**src/rtl/line_adaptor_pkg.sv**
```systemverilog
// Shared types and defaults for the cache line <-> memory burst adaptor.
package line_adaptor_pkg;

  typedef enum logic [1:0] {
    IDLE  = 2'd0,
    READ  = 2'd1,
    WRITE = 2'd2,
    DONE  = 2'd3
  } state_t;

  localparam int NUM_BEATS_DEFAULT = 4;
  localparam int S_BEAT_DEFAULT    = 64;

endpackage

```
**src/rtl/line_burst_adaptor.sv**
```systemverilog
// Converts full-line fill/writeback requests into NUM_BEATS-beat bursts on the memory bus.
// Optional LINE_ADAPTOR_ALIGN_EN forces the burst address to be line-aligned.
module line_burst_adaptor
  import line_adaptor_pkg::*;
#(
  parameter int S_OFFSET  = 5,
  parameter int S_LINE    = 8 * 2**S_OFFSET,
  parameter int S_BEAT    = S_BEAT_DEFAULT,
  parameter int NUM_BEATS = S_LINE / S_BEAT
) (
  input  logic              clk,
  input  logic              rst,
  input  logic [S_LINE-1:0] line_i,
  output logic [S_LINE-1:0] line_o,
  input  logic [31:0]       address_i,
  input  logic              read_i,
  input  logic              write_i,
  output logic              resp_o,
  input  logic [S_BEAT-1:0] burst_i,
  output logic [S_BEAT-1:0] burst_o,
  output logic [31:0]       address_o,
  output logic              read_o,
  output logic              write_o,
  input  logic              resp_i
);

  localparam int              CW        = $clog2(NUM_BEATS);
  localparam logic [CW-1:0]   LAST_BEAT = CW'(NUM_BEATS - 1);

  state_t            state_q, state_d;
  logic [CW-1:0]     beat_q;
  logic [31:0]       addr_q;
  logic [S_LINE-1:0] line_q;
  logic [S_LINE-1:0] wbuf_q;

  logic start;
  assign start = (state_q == IDLE) && (read_i || write_i);

  // NOTE: sequential state uses non-blocking assignments so every flop samples
  // pre-edge values regardless of process evaluation order.
  always_ff @(posedge clk) begin
    if (rst) state_q <= IDLE;
    else     state_q <= state_d;
  end

  // NOTE: every always_comb output gets a default first so no path leaves it
  // unassigned, which would otherwise infer a latch.
  always_comb begin
    state_d = state_q;
    case (state_q)
      IDLE: begin
        if (write_i)     state_d = WRITE;  // writeback precedes fill
        else if (read_i) state_d = READ;
      end
      READ, WRITE: begin
        if (resp_i && (beat_q == LAST_BEAT)) state_d = DONE;
      end
      DONE:    state_d = IDLE;
      default: state_d = IDLE;
    endcase
  end

  always_comb begin
    read_o  = 1'b0;
    write_o = 1'b0;
    resp_o  = 1'b0;
    burst_o = '0;
    case (state_q)
      READ:  read_o = 1'b1;
      WRITE: begin
        write_o = 1'b1;
        burst_o = wbuf_q[beat_q*S_BEAT +: S_BEAT];
      end
      DONE:    resp_o = 1'b1;
      default: ;
    endcase
  end

  // Address, beat counter and assembled line; the counter wraps naturally after the last beat.
  always_ff @(posedge clk) begin
    if (rst) begin
      addr_q <= '0;
      beat_q <= '0;
      line_q <= '0;
    end else begin
      case (state_q)
        IDLE: begin
          if (start) begin
            addr_q <= address_i;
            beat_q <= '0;
          end
        end
        READ: begin
          if (resp_i) begin
            line_q[beat_q*S_BEAT +: S_BEAT] <= burst_i;
            beat_q                          <= beat_q + 1'b1;
          end
        end
        WRITE: begin
          if (resp_i) beat_q <= beat_q + 1'b1;
        end
        default: ;
      endcase
    end
  end

  // NOTE: the write buffer is pure data storage with no reset; it is only
  // observed on burst_o while in WRITE, after it has been loaded.
  always_ff @(posedge clk) begin
    if ((state_q == IDLE) && write_i) wbuf_q <= line_i;
  end

  assign line_o = line_q;

`ifdef LINE_ADAPTOR_ALIGN_EN
  assign address_o = {addr_q[31:S_OFFSET], {S_OFFSET{1'b0}}};
`else
  assign address_o = addr_q;
`endif

endmodule
```
**config.mk**
```make
export PLATFORM = ihp-sg13g2
export DESIGN_NAME = line_burst_adaptor
export DESIGN_NICKNAME = d
export VERILOG_FILES = /design/src/rtl/line_adaptor_pkg.sv /design/src/rtl/line_burst_adaptor.sv
export SDC_FILE = /design/constraint.sdc
export NUM_CORES = 1
export LEC_CHECK = 0
export ABC_AREA = 1
export BUFFER_PORTS_ARGS = -buffer_cell sg13g2_buf_2
export CAP_MARGIN = 20
export CORE_MARGIN = 20
export CORE_UTILIZATION = 40
export CTS_CLUSTER_SIZE = 5
export DETAILED_ROUTE_END_ITERATION = 16
export PLACE_DENSITY = 0.66
export SYNTH_ARGS = -nofsm -noshare
export SYNTH_HDL_FRONTEND = slang
export SYNTH_SLANG_ARGS = --single-unit
export TNS_END_PERCENT = 1
```
**constraint.sdc**
```tcl
create_clock -name clk -period 0.9 [get_ports clk]
set_input_delay 0.09 -clock clk [delete_from_list [all_inputs] [get_ports clk]]
set_output_delay 0.09 -clock clk [all_outputs]
set_load 0.05 [all_outputs]
```
* Yosys cells after proc, flatten, opt, wreduce, memory -nomap -nowiden
Cells that the tools add are included.
Word-level totals: register bits after elaboration 548, output and inout bits 355, word-level logic and storage cells 41
Operators by class: $add $sub $neg 2, equality and inequality tests 8, shifts and indexed selects 3, muxes and demuxes 12, reductions and logical operators 11
Operator list (number):
- bitwise mux 256 bit | 1
- variable shift 64 x 34 -> 256 bit, first input constant | 1
- indexed part select 256 x 9 -> 64 bit | 1
- indexed part select 64 x 34 -> 256 bit | 1
- 2-to-1 mux 64 bit | 1
- negation 8 -> 34 bit | 1
- 2-to-1 mux 2 bit | 5
- == test 2 bit, second input constant | 3
- case mux 2 bit (3 select lines) | 1
- AND reduction 2 bit | 3
- inequality test 2 x 1 -> 1 bit, second input constant | 2
- case mux 2 bit (2 select lines) | 1
- logical AND 1 bit | 3
- 2-to-1 mux 1 bit | 3
- inequality test 3 bit, second input constant | 1
- AND reduction 3 bit | 1
- adder 2 x 1 -> 2 bit, second input constant | 1
- == test 2 x 1 -> 1 bit, second input constant | 1
- zero test 2 bit | 1
- inequality test 2 bit, second input constant | 1
- nonzero test 2 bit | 1
- OR reduction 2 bit | 1
- logical OR 1 bit | 1

* Logic depth before layout (Yosys ltp)
Gate-level depths: netlist (run 1).
depth in word-level cells 4, depth in mapped cells 10

* Worst setup path before layout (run 1)
Ideal clock, no wire load.
path type reg2out, start register state_q[1], end output port burst_o[10], arrival time 1.301 ns, path slack -0.491 ns, cell stages (with the launch flop) 8, buffers on the path 3, path through dfrbpq_1 buf_8 inv_1 nor2_1 inv_1 buf_2 buf_2 a21oi_1
Between the ends: cells in the longest elaborated chain, start to end 2
RTL lines:
- start: declaration | RTL line line_burst_adaptor.sv:30 | state_t state_q, state_d;
- start signal: assignment | RTL line line_burst_adaptor.sv:43 | else state_q <= state_d;
- == test 2 bit | RTL line line_burst_adaptor.sv:68 | case (state_q)
- 2-to-1 mux 64 bit | RTL line line_burst_adaptor.sv:68
- end: declaration | RTL line line_burst_adaptor.sv:20 | output logic [S_BEAT-1:0] burst_o,
Every way passes these cells.

* Worst setup path in the final report (run 1)
start register beat_q[0], end output port burst_o[19]
Between the ends: cells in the longest elaborated chain, start to end 2
RTL lines:
- start: declaration | RTL line line_burst_adaptor.sv:31 | logic [CW-1:0] beat_q;
- start signal: assignment | RTL line line_burst_adaptor.sv:96 | beat_q <= beat_q + 1'b1;
- start signal: assignment | RTL line line_burst_adaptor.sv:100 | if (resp_i) beat_q <= beat_q + 1'b1;
- indexed part select 256 x 9 -> 64 bit | RTL line line_burst_adaptor.sv:72 | burst_o = wbuf_q[beat_q*S_BEAT +: S_BEAT];
- 2-to-1 mux 64 bit | RTL line line_burst_adaptor.sv:68
Every way passes these cells.

==> reports/qor.yml, run 1 <==
status: "finished, violations left"
violations: "fanout limit, setup timing"
worstPathArrival_ns: 1.39
coreArea_mm2: 0.112
finalHoldViolCount: 0
drive_gt1_share_pct: 38.7
finalSetupViolCount: 566
min_period_over_period_pct: 165
synth_cells: 2083
power_switching_mw: 25.2
path_clk_slew_ns: 0.02
syn_avg_cell_area_um2: 21.9
wire_per_inst_um: 34.5
viasPerCell: 5.50
r2r_end: "line_o[48]"
report.final.slew_viol_count: 0
fin_ws_ns: -0.581
cts_tree: "built"
synth_cell_types: 25
metal4WireLength_um: 7120
final_area_mm2: 0.0721
grt_usage_pct: 12.2
holdPathStages: 5
first_global_vias: 22700
internal-power_mw: 77.2
endpoint_kind: "output pin"
clockPowerShare_pct: 28.9
drt_iter0_drc: 1658
area_growth_pct: 58.4
final_cells: 4020
fanout_violations: 1
grt_max_degree: 17
vias: 22100
grt_pass1_wl_um: 194000
final-seq-area_mm2: 0.0269
synth.cell_area_mm2: 0.0455
wl_metal3_um: 60400
grt-ovfl-total: 0
cts_sinks: 548
seq_power_share_pct: 45.1
num_tap_cells: 0
numCtsBuffers: 127
combPwrFrac_pct: 26.0
final_antenna_net_count: 0
cp_common_cell: "buf_8"
path_max_fanout: 8
dieHeight_um: 377
min_from: "read_i"
drv_cap: 0
clk_path_buf_depth: 3
place_ws_ns: -0.355
peakVddDrop_mv: 30.9
hold_path.class: "input port to flop"
routabilityCongestion: 0.652
drc: 0
h-tree-depth: 4
ys_seq_elements: 548
cp_cell_sequence: "buf_2, nor2_2, buf_8, buf_8, buf_8, a22oi_1, a21oi_2, buf_8"
relSlewSlack_pct: 89.4
grt_antenna_before_repair: 1
slowest_delay_ns: 0.20
placed_cells: 3521
holdPathEnd: "state_q[0]"
worst-r2r-setup-slack_ns: -0.54
powerDensity_mw_per_mm2: 1420
cpMaxStageDelayCell: "dfrbpq_2"
min_period_ns: 1.48
fillers: 4913
skew_ns: 0.0100
drt_pass1_iterations: 5
hpwl_um: 99400
swShare_pct: 24.6
row_count: 88
start_util_pct: 40.6
rr_startpoint: "beat_q[1]"
rsz0062_at_grt: "yes"
synth.area.top_cells: "dfrbpq_1 59%, mux2_1 10%, nor2_2 5.8%"
crit_path_start_kind: "flop"
crit_required_ns: 0.81
criticalPathCategory: "flop to output pin"
yosys.area.top_type: "dfrbpq_1"
placed_area_mm2: 0.0585
numPortBuffers: 711
routed_wl_um: 139000
ys_warn_count: 1
multi_input_area_mm2: 0.0150
drt-metal2-wl_um: 71100
r2r_cells: 11
fin_nets: 4374
cts_root_buf: "buf_16"
netlist.area_leader.share_pct: 59.0
die_w_um: 377
pin_count: 712
clock.fmax_mhz: 675
p_leak_nw: 3310
fp.dieArea_mm2: 0.142
worst_slew_pin_slew_ns: 0.266
seq_area_frac_synth_pct: 59.0
clk_latency_ns: 0.35
cell usage after synthesis, drive strengths merged:
library cell  instances
nor3                128
inv                 171
a21oi               227
xnor2                 1
nor2                263
nor2b                 5
xor2                  1
a22oi               128
buf                 169
dfrbpq              548
nand3                 6
o21ai               162
nand2                17
tiehi                 1
mux2                256
cell usage in the layout (no fill, tap or decap):
master,instances
nand3_1,6
a21oi_2,63
xnor2_1,1
dfrbpq_1,533
buf_4,109
nor2_1,17
o21ai_1,162
dfrbpq_2,15
buf_16,148
xor2_1,1
buf_2,647
inv_4,3
nor2_2,246
dlygate4sd3_1,353
a21oi_1,164
nor2b_1,3
inv_2,4
nand2_2,2
a22oi_1,128
nor3_1,8
nor2b_2,2
mux2_1,256
buf_8,195
nor3_2,120
antennanp,2
nand2_1,15
buf_1,104
inv_1,165
tiehi,548
per-stage QoR:
stage               hold slack [ns]  power, mW  util (%)  TNS (ns)
floorplan                     0.203       60.3         -    -74.05
global placement              0.273       68.7      52.2    -81.17
detailed placement            0.277       68.9      52.2    -92.44
CTS                          0.0403        101      63.8   -115.44
global route                 0.0606        105      64.3   -163.98
finish                       0.0894        102      64.3   -117.02
logic make-up (layout without fill, tap and decap cells):
| kind of cell | count (synthesis) | after routing | share of synthesized area [%] |
|---|---|---|---|
| simple gates | 419 | 419 | 11.1 |
| buf+inv | 340 | 1728 | 8.83 |
| compound gates | 517 | 517 | 10.8 |
| other cells | 1 | 550 | 0.0159 |
| flops | 548 | 548 | 59.0 |
| mux | 256 | 256 | 10.2 |
| xor+xnor | 2 | 2 | 0.0638 |
worst max-delay path: cells and delay by family (launching register included):
| kind | cells | cell delay, ns |
|---|---|---|
| buffers and inverters | 5 | 0.49 |
| DFF | 1 | 0.20 |
| AOI/OAI and AO/OA | 2 | 0.27 |
| and+or+nand+nor | 1 | 0.08 |
worst max path at each step:
stage / cells after the start / startpoint / endpoint
after floorplan: 9 / state_q[0] / line_o[100]
after global placement: 7 / beat_q[1] / line_o[35]
after detailed placement: 7 / beat_q[1] / line_o[35]
after CTS: 8 / beat_q[0] / burst_o[59]
after global routing: 8 / beat_q[0] / burst_o[19]
final: 8 / beat_q[0] / burst_o[19]
per-layer routing:
metal | up-vias | part of all wire (%) | global-route usage [%]
Metal1 | 11000 | - | -
Metal2 | 10300 | 51 | 29.9
Metal3 | 813 | 44 | 19.4
Metal4 | 18 | 5.1 | 0.854
Metal5 | - | 0.10 | 0
cell type report:
class / instances / area share, %
clock buffer: 129 / 8.11
inverter: 171 / 1.32
sequential: 548 / 37.3
clock inverter: 1 / 0.0101
multi-input combinational: 1194 / 20.8
antenna: 2 / 0.0151
timing repair buffer: 1427 / 26.9
tie: 548 / 5.52
registers in the layout, summed over array words and instances (netlist names):
signal	count
beat_q	2
wbuf_q	256
line_o	256
state_q	2
address_o	32
power groups by stage:
stage / Sequential, mW / Combinational [mW] / Clock, mW
after global placement: 46.0 / 22.7 / 0
after global routing: 46.7 / 28.1 / 30.6
after CTS: 45.9 / 25.5 / 29.6
final: 46.2 / 26.7 / 29.5
after detailed placement: 46.1 / 22.8 / 0
after floorplan: 47.5 / 12.8 / 0
timing repair:
item | in CTS | in global routing
endpoints found under the hold margin | 540 | 0
gates resized for setup | 198 | 78
hold buffers | 353 | 0
gates cloned | 0 | 0
pin swaps | 14 | 24
setup endpoints to repair | 618 | 657
setup buffers | 10 | 5
(Power assumes the default switching activity.)
==> run 2, diff against run 1 <==
--- a/config.mk
+++ b/config.mk
@@ -13,6 +13,7 @@
 export CTS_CLUSTER_SIZE = 5
 export DETAILED_ROUTE_END_ITERATION = 16
 export PLACE_DENSITY = 0.66
+export RECOVER_POWER = 50
 export SYNTH_ARGS = -nofsm -noshare
 export SYNTH_HDL_FRONTEND = slang
 export SYNTH_SLANG_ARGS = --single-unit
==> run 2 against run 1 <==
  * The run still ends with fanout limit, setup timing unresolved
  * Non-clock buffer count unchanged
  * Fmax about the same
  * Clock skew about the same
  * Count of clock-buffer cells in the layout unchanged
  * Sequential share of layout area about the same
  * Clock power about the same
  * Total power about the same
  * Combinational power about the same
  * Register-to-register slack about the same
  * Global-route usage unchanged
  * Wire length about the same
  * Largest cell class unchanged
  * Largest power group unchanged
  * Highest routed layer unchanged
==> reports/qor.yml, run 2 (synthesis results as in run 1) <==
finalSetupViolCount: 566  # unchanged
row_count: 88  # unchanged
relSlewSlack_pct: 89.3  # was 89.4%
finalHoldViolCount: 0  # unchanged
hpwl_um: 99400  # unchanged
cpMaxStageDelayCell: "dfrbpq_2"  # unchanged
path_delay_family: "buffers and inverters"  # unchanged
wire_per_inst_um: 34.5  # about the same
p_leak_nw: 3310  # about the same
grt_pass1_wl_um: 194000  # unchanged
power_switching_mw: 25.2  # about the same
routabilityCongestion: 0.652  # unchanged
clockPowerShare_pct: 28.9  # about the same
r2r_cells: 11  # unchanged
area_growth_pct: 58.4  # about the same
grt_usage_pct: 12.2  # unchanged
grt-ovfl-total: 0  # unchanged
clk_latency_ns: 0.35  # about the same
min_period_over_period_pct: 165  # about the same
fillers: 4916  # was 4913
min_period_ns: 1.48  # about the same
numCtsBuffers: 127  # unchanged
combPwrFrac_pct: 26.0  # about the same
endpoint_kind: "output pin"  # unchanged
fin_nets: 4374  # unchanged
final_antenna_net_count: 0  # unchanged
die_w_um: 377  # unchanged
path_clk_slew_ns: 0.02  # about the same
drt_pass1_iterations: 5  # unchanged
drive_gt1_share_pct: 38.5  # was 38.7%
dieHeight_um: 377  # unchanged
viasPerCell: 5.49  # was 5.50
cts_sinks: 548  # unchanged
cp_common_cell: "buf_8"  # unchanged
clk_path_buf_depth: 3  # unchanged
worst_slew_pin_slew_ns: 0.268  # was 0.266 ns
coreArea_mm2: 0.112  # unchanged
num_tap_cells: 0  # unchanged
status: "finished, violations left"  # unchanged
mostFrequentLayoutCell: "buf_2"  # unchanged
cts_root_buf: "buf_16"  # unchanged
slowest_delay_ns: 0.20  # about the same
swShare_pct: 24.6  # about the same
drt_iter0_drc: 1679  # was 1658
drv_cap: 0  # unchanged
skew_ns: 0.0100  # about the same
criticalPathCategory: "flop to output pin"  # unchanged
start_util_pct: 40.6  # unchanged
routed_wl_um: 139000  # about the same
path_max_fanout: 8  # unchanged
vias: 22100  # about the same
grt_max_degree: 17  # unchanged
numPortBuffers: 711  # unchanged
metal3_usage_pct: 19.4  # unchanged
pin_count: 712  # unchanged
report.final.slew_viol_count: 0  # unchanged
worst-r2r-setup-slack_ns: -0.54  # about the same
place_ws_ns: -0.355  # unchanged
use_metal2_pct: 29.9  # unchanged
crit_buf_inv: 5  # unchanged
drc: 0  # unchanged
clock.fmax_mhz: 675  # about the same
cp_cell_sequence: "buf_2, nor2_2, buf_8, buf_8, buf_8, a22oi_1, a21oi_2, buf_8"  # unchanged
fin_hold_ws_ns: 0.0894  # about the same
violations: "fanout limit, setup timing"  # unchanged
powerDensity_mw_per_mm2: 1420  # about the same
fin_ws_ns: -0.582  # was -0.581 ns
grtUsagemetal4_pct: 0.854  # unchanged
cts_tree: "built"  # unchanged
final_cells: 4020  # unchanged
fanout_violations: 1  # unchanged
final_cell_mix: "647 x buf_2, 548 x tiehi, 539 x dfrbpq_1"  # was 647 x buf_2, 548 x tiehi, 533 x dfrbpq_1
hold_path.class: "input port to flop"  # unchanged
placed_cells: 3521  # unchanged
worstPathArrival_ns: 1.39  # about the same
grt_antenna_before_repair: 1  # unchanged
first_global_vias: 22700  # unchanged
cp.depth: 8  # unchanged
internal-power_mw: 77.2  # about the same
crit_required_ns: 0.81  # about the same
holdPathStages: 5  # unchanged
h-tree-depth: 4  # unchanged
seq_power_share_pct: 45.1  # about the same
fp.dieArea_mm2: 0.142  # unchanged
peakVddDrop_mv: 30.9  # unchanged
crit_path_start_kind: "flop"  # unchanged
rsz0062_at_grt: "yes"  # unchanged
gr-max-usage-layer: "Metal2"  # unchanged
[run 2: worst min-delay path, cell delays in order]
cell and delay (ns):
buf_2 0.06, nor2_1 0.05, nand2_1 0.07, nand3_1 0.06, a21oi_1 0.05
[run 2: power groups by stage]
stage | Clock, mW | Sequential (mW) | Combinational, mW
after floorplan | 0 | 47.5 | 12.8
after global placement | 0 | 46.0 | 22.7
after detailed placement | 0 | 46.1 | 22.8
after CTS | 29.6 | 45.9 | 25.5
after global routing | 30.6 | 46.7 | 28.1
final | 29.5 | 46.2 | 26.7
[run 2: timing repair]
action / 4_1_cts / 5_1_grt
pin swaps: 14 / 24
endpoints found under the hold margin: 540 / 0
setup buffers: 10 / 5
setup endpoints to repair: 618 / 657
gates resized for setup: 198 / 78
hold buffers: 353 / 0
[run 2: final timing paths]
path              start          end
min              read_i   state_q[0]
max reg2reg   beat_q[1]   line_o[48]
max           beat_q[0]  burst_o[19]
min reg2reg  line_o[25]   line_o[25]
[run 2: stage by stage]
stage          cell area, µm²  utilization, %  setup TNS, ns  power [mW]
3_3_place_gp            58500            52.2         -81.17        68.7
3_5_place_dp            58500            52.2         -92.44        68.9
2_1_floorplan           49900               -         -74.05        60.3
6_report                72100            64.3        -117.09         102
4_1_cts                 71500            63.8        -115.44         101
5_1_grt                 72100            64.3        -164.05         105
[run 2: cell type report]
cell class              instances  area (µm²)  share of cell area (%)
diodes                          2        10.9                  0.0151
clock buffers                 129        5850                    8.12
clock inverters                 1        7.26                  0.0101
inverters                     171         953                    1.32
multi-input cells            1194       15000                    20.8
flip-flops and latches        548       26900                    37.3
tie cells                     548        3980                    5.52
repair buffers               1427       19400                    27.0
[run 2: per-layer routing]
metal   share of wire (%)  routed length, µm
Metal2                 51              71100
Metal3                 44              60400
Metal4                5.1               7130
Metal5               0.12                163
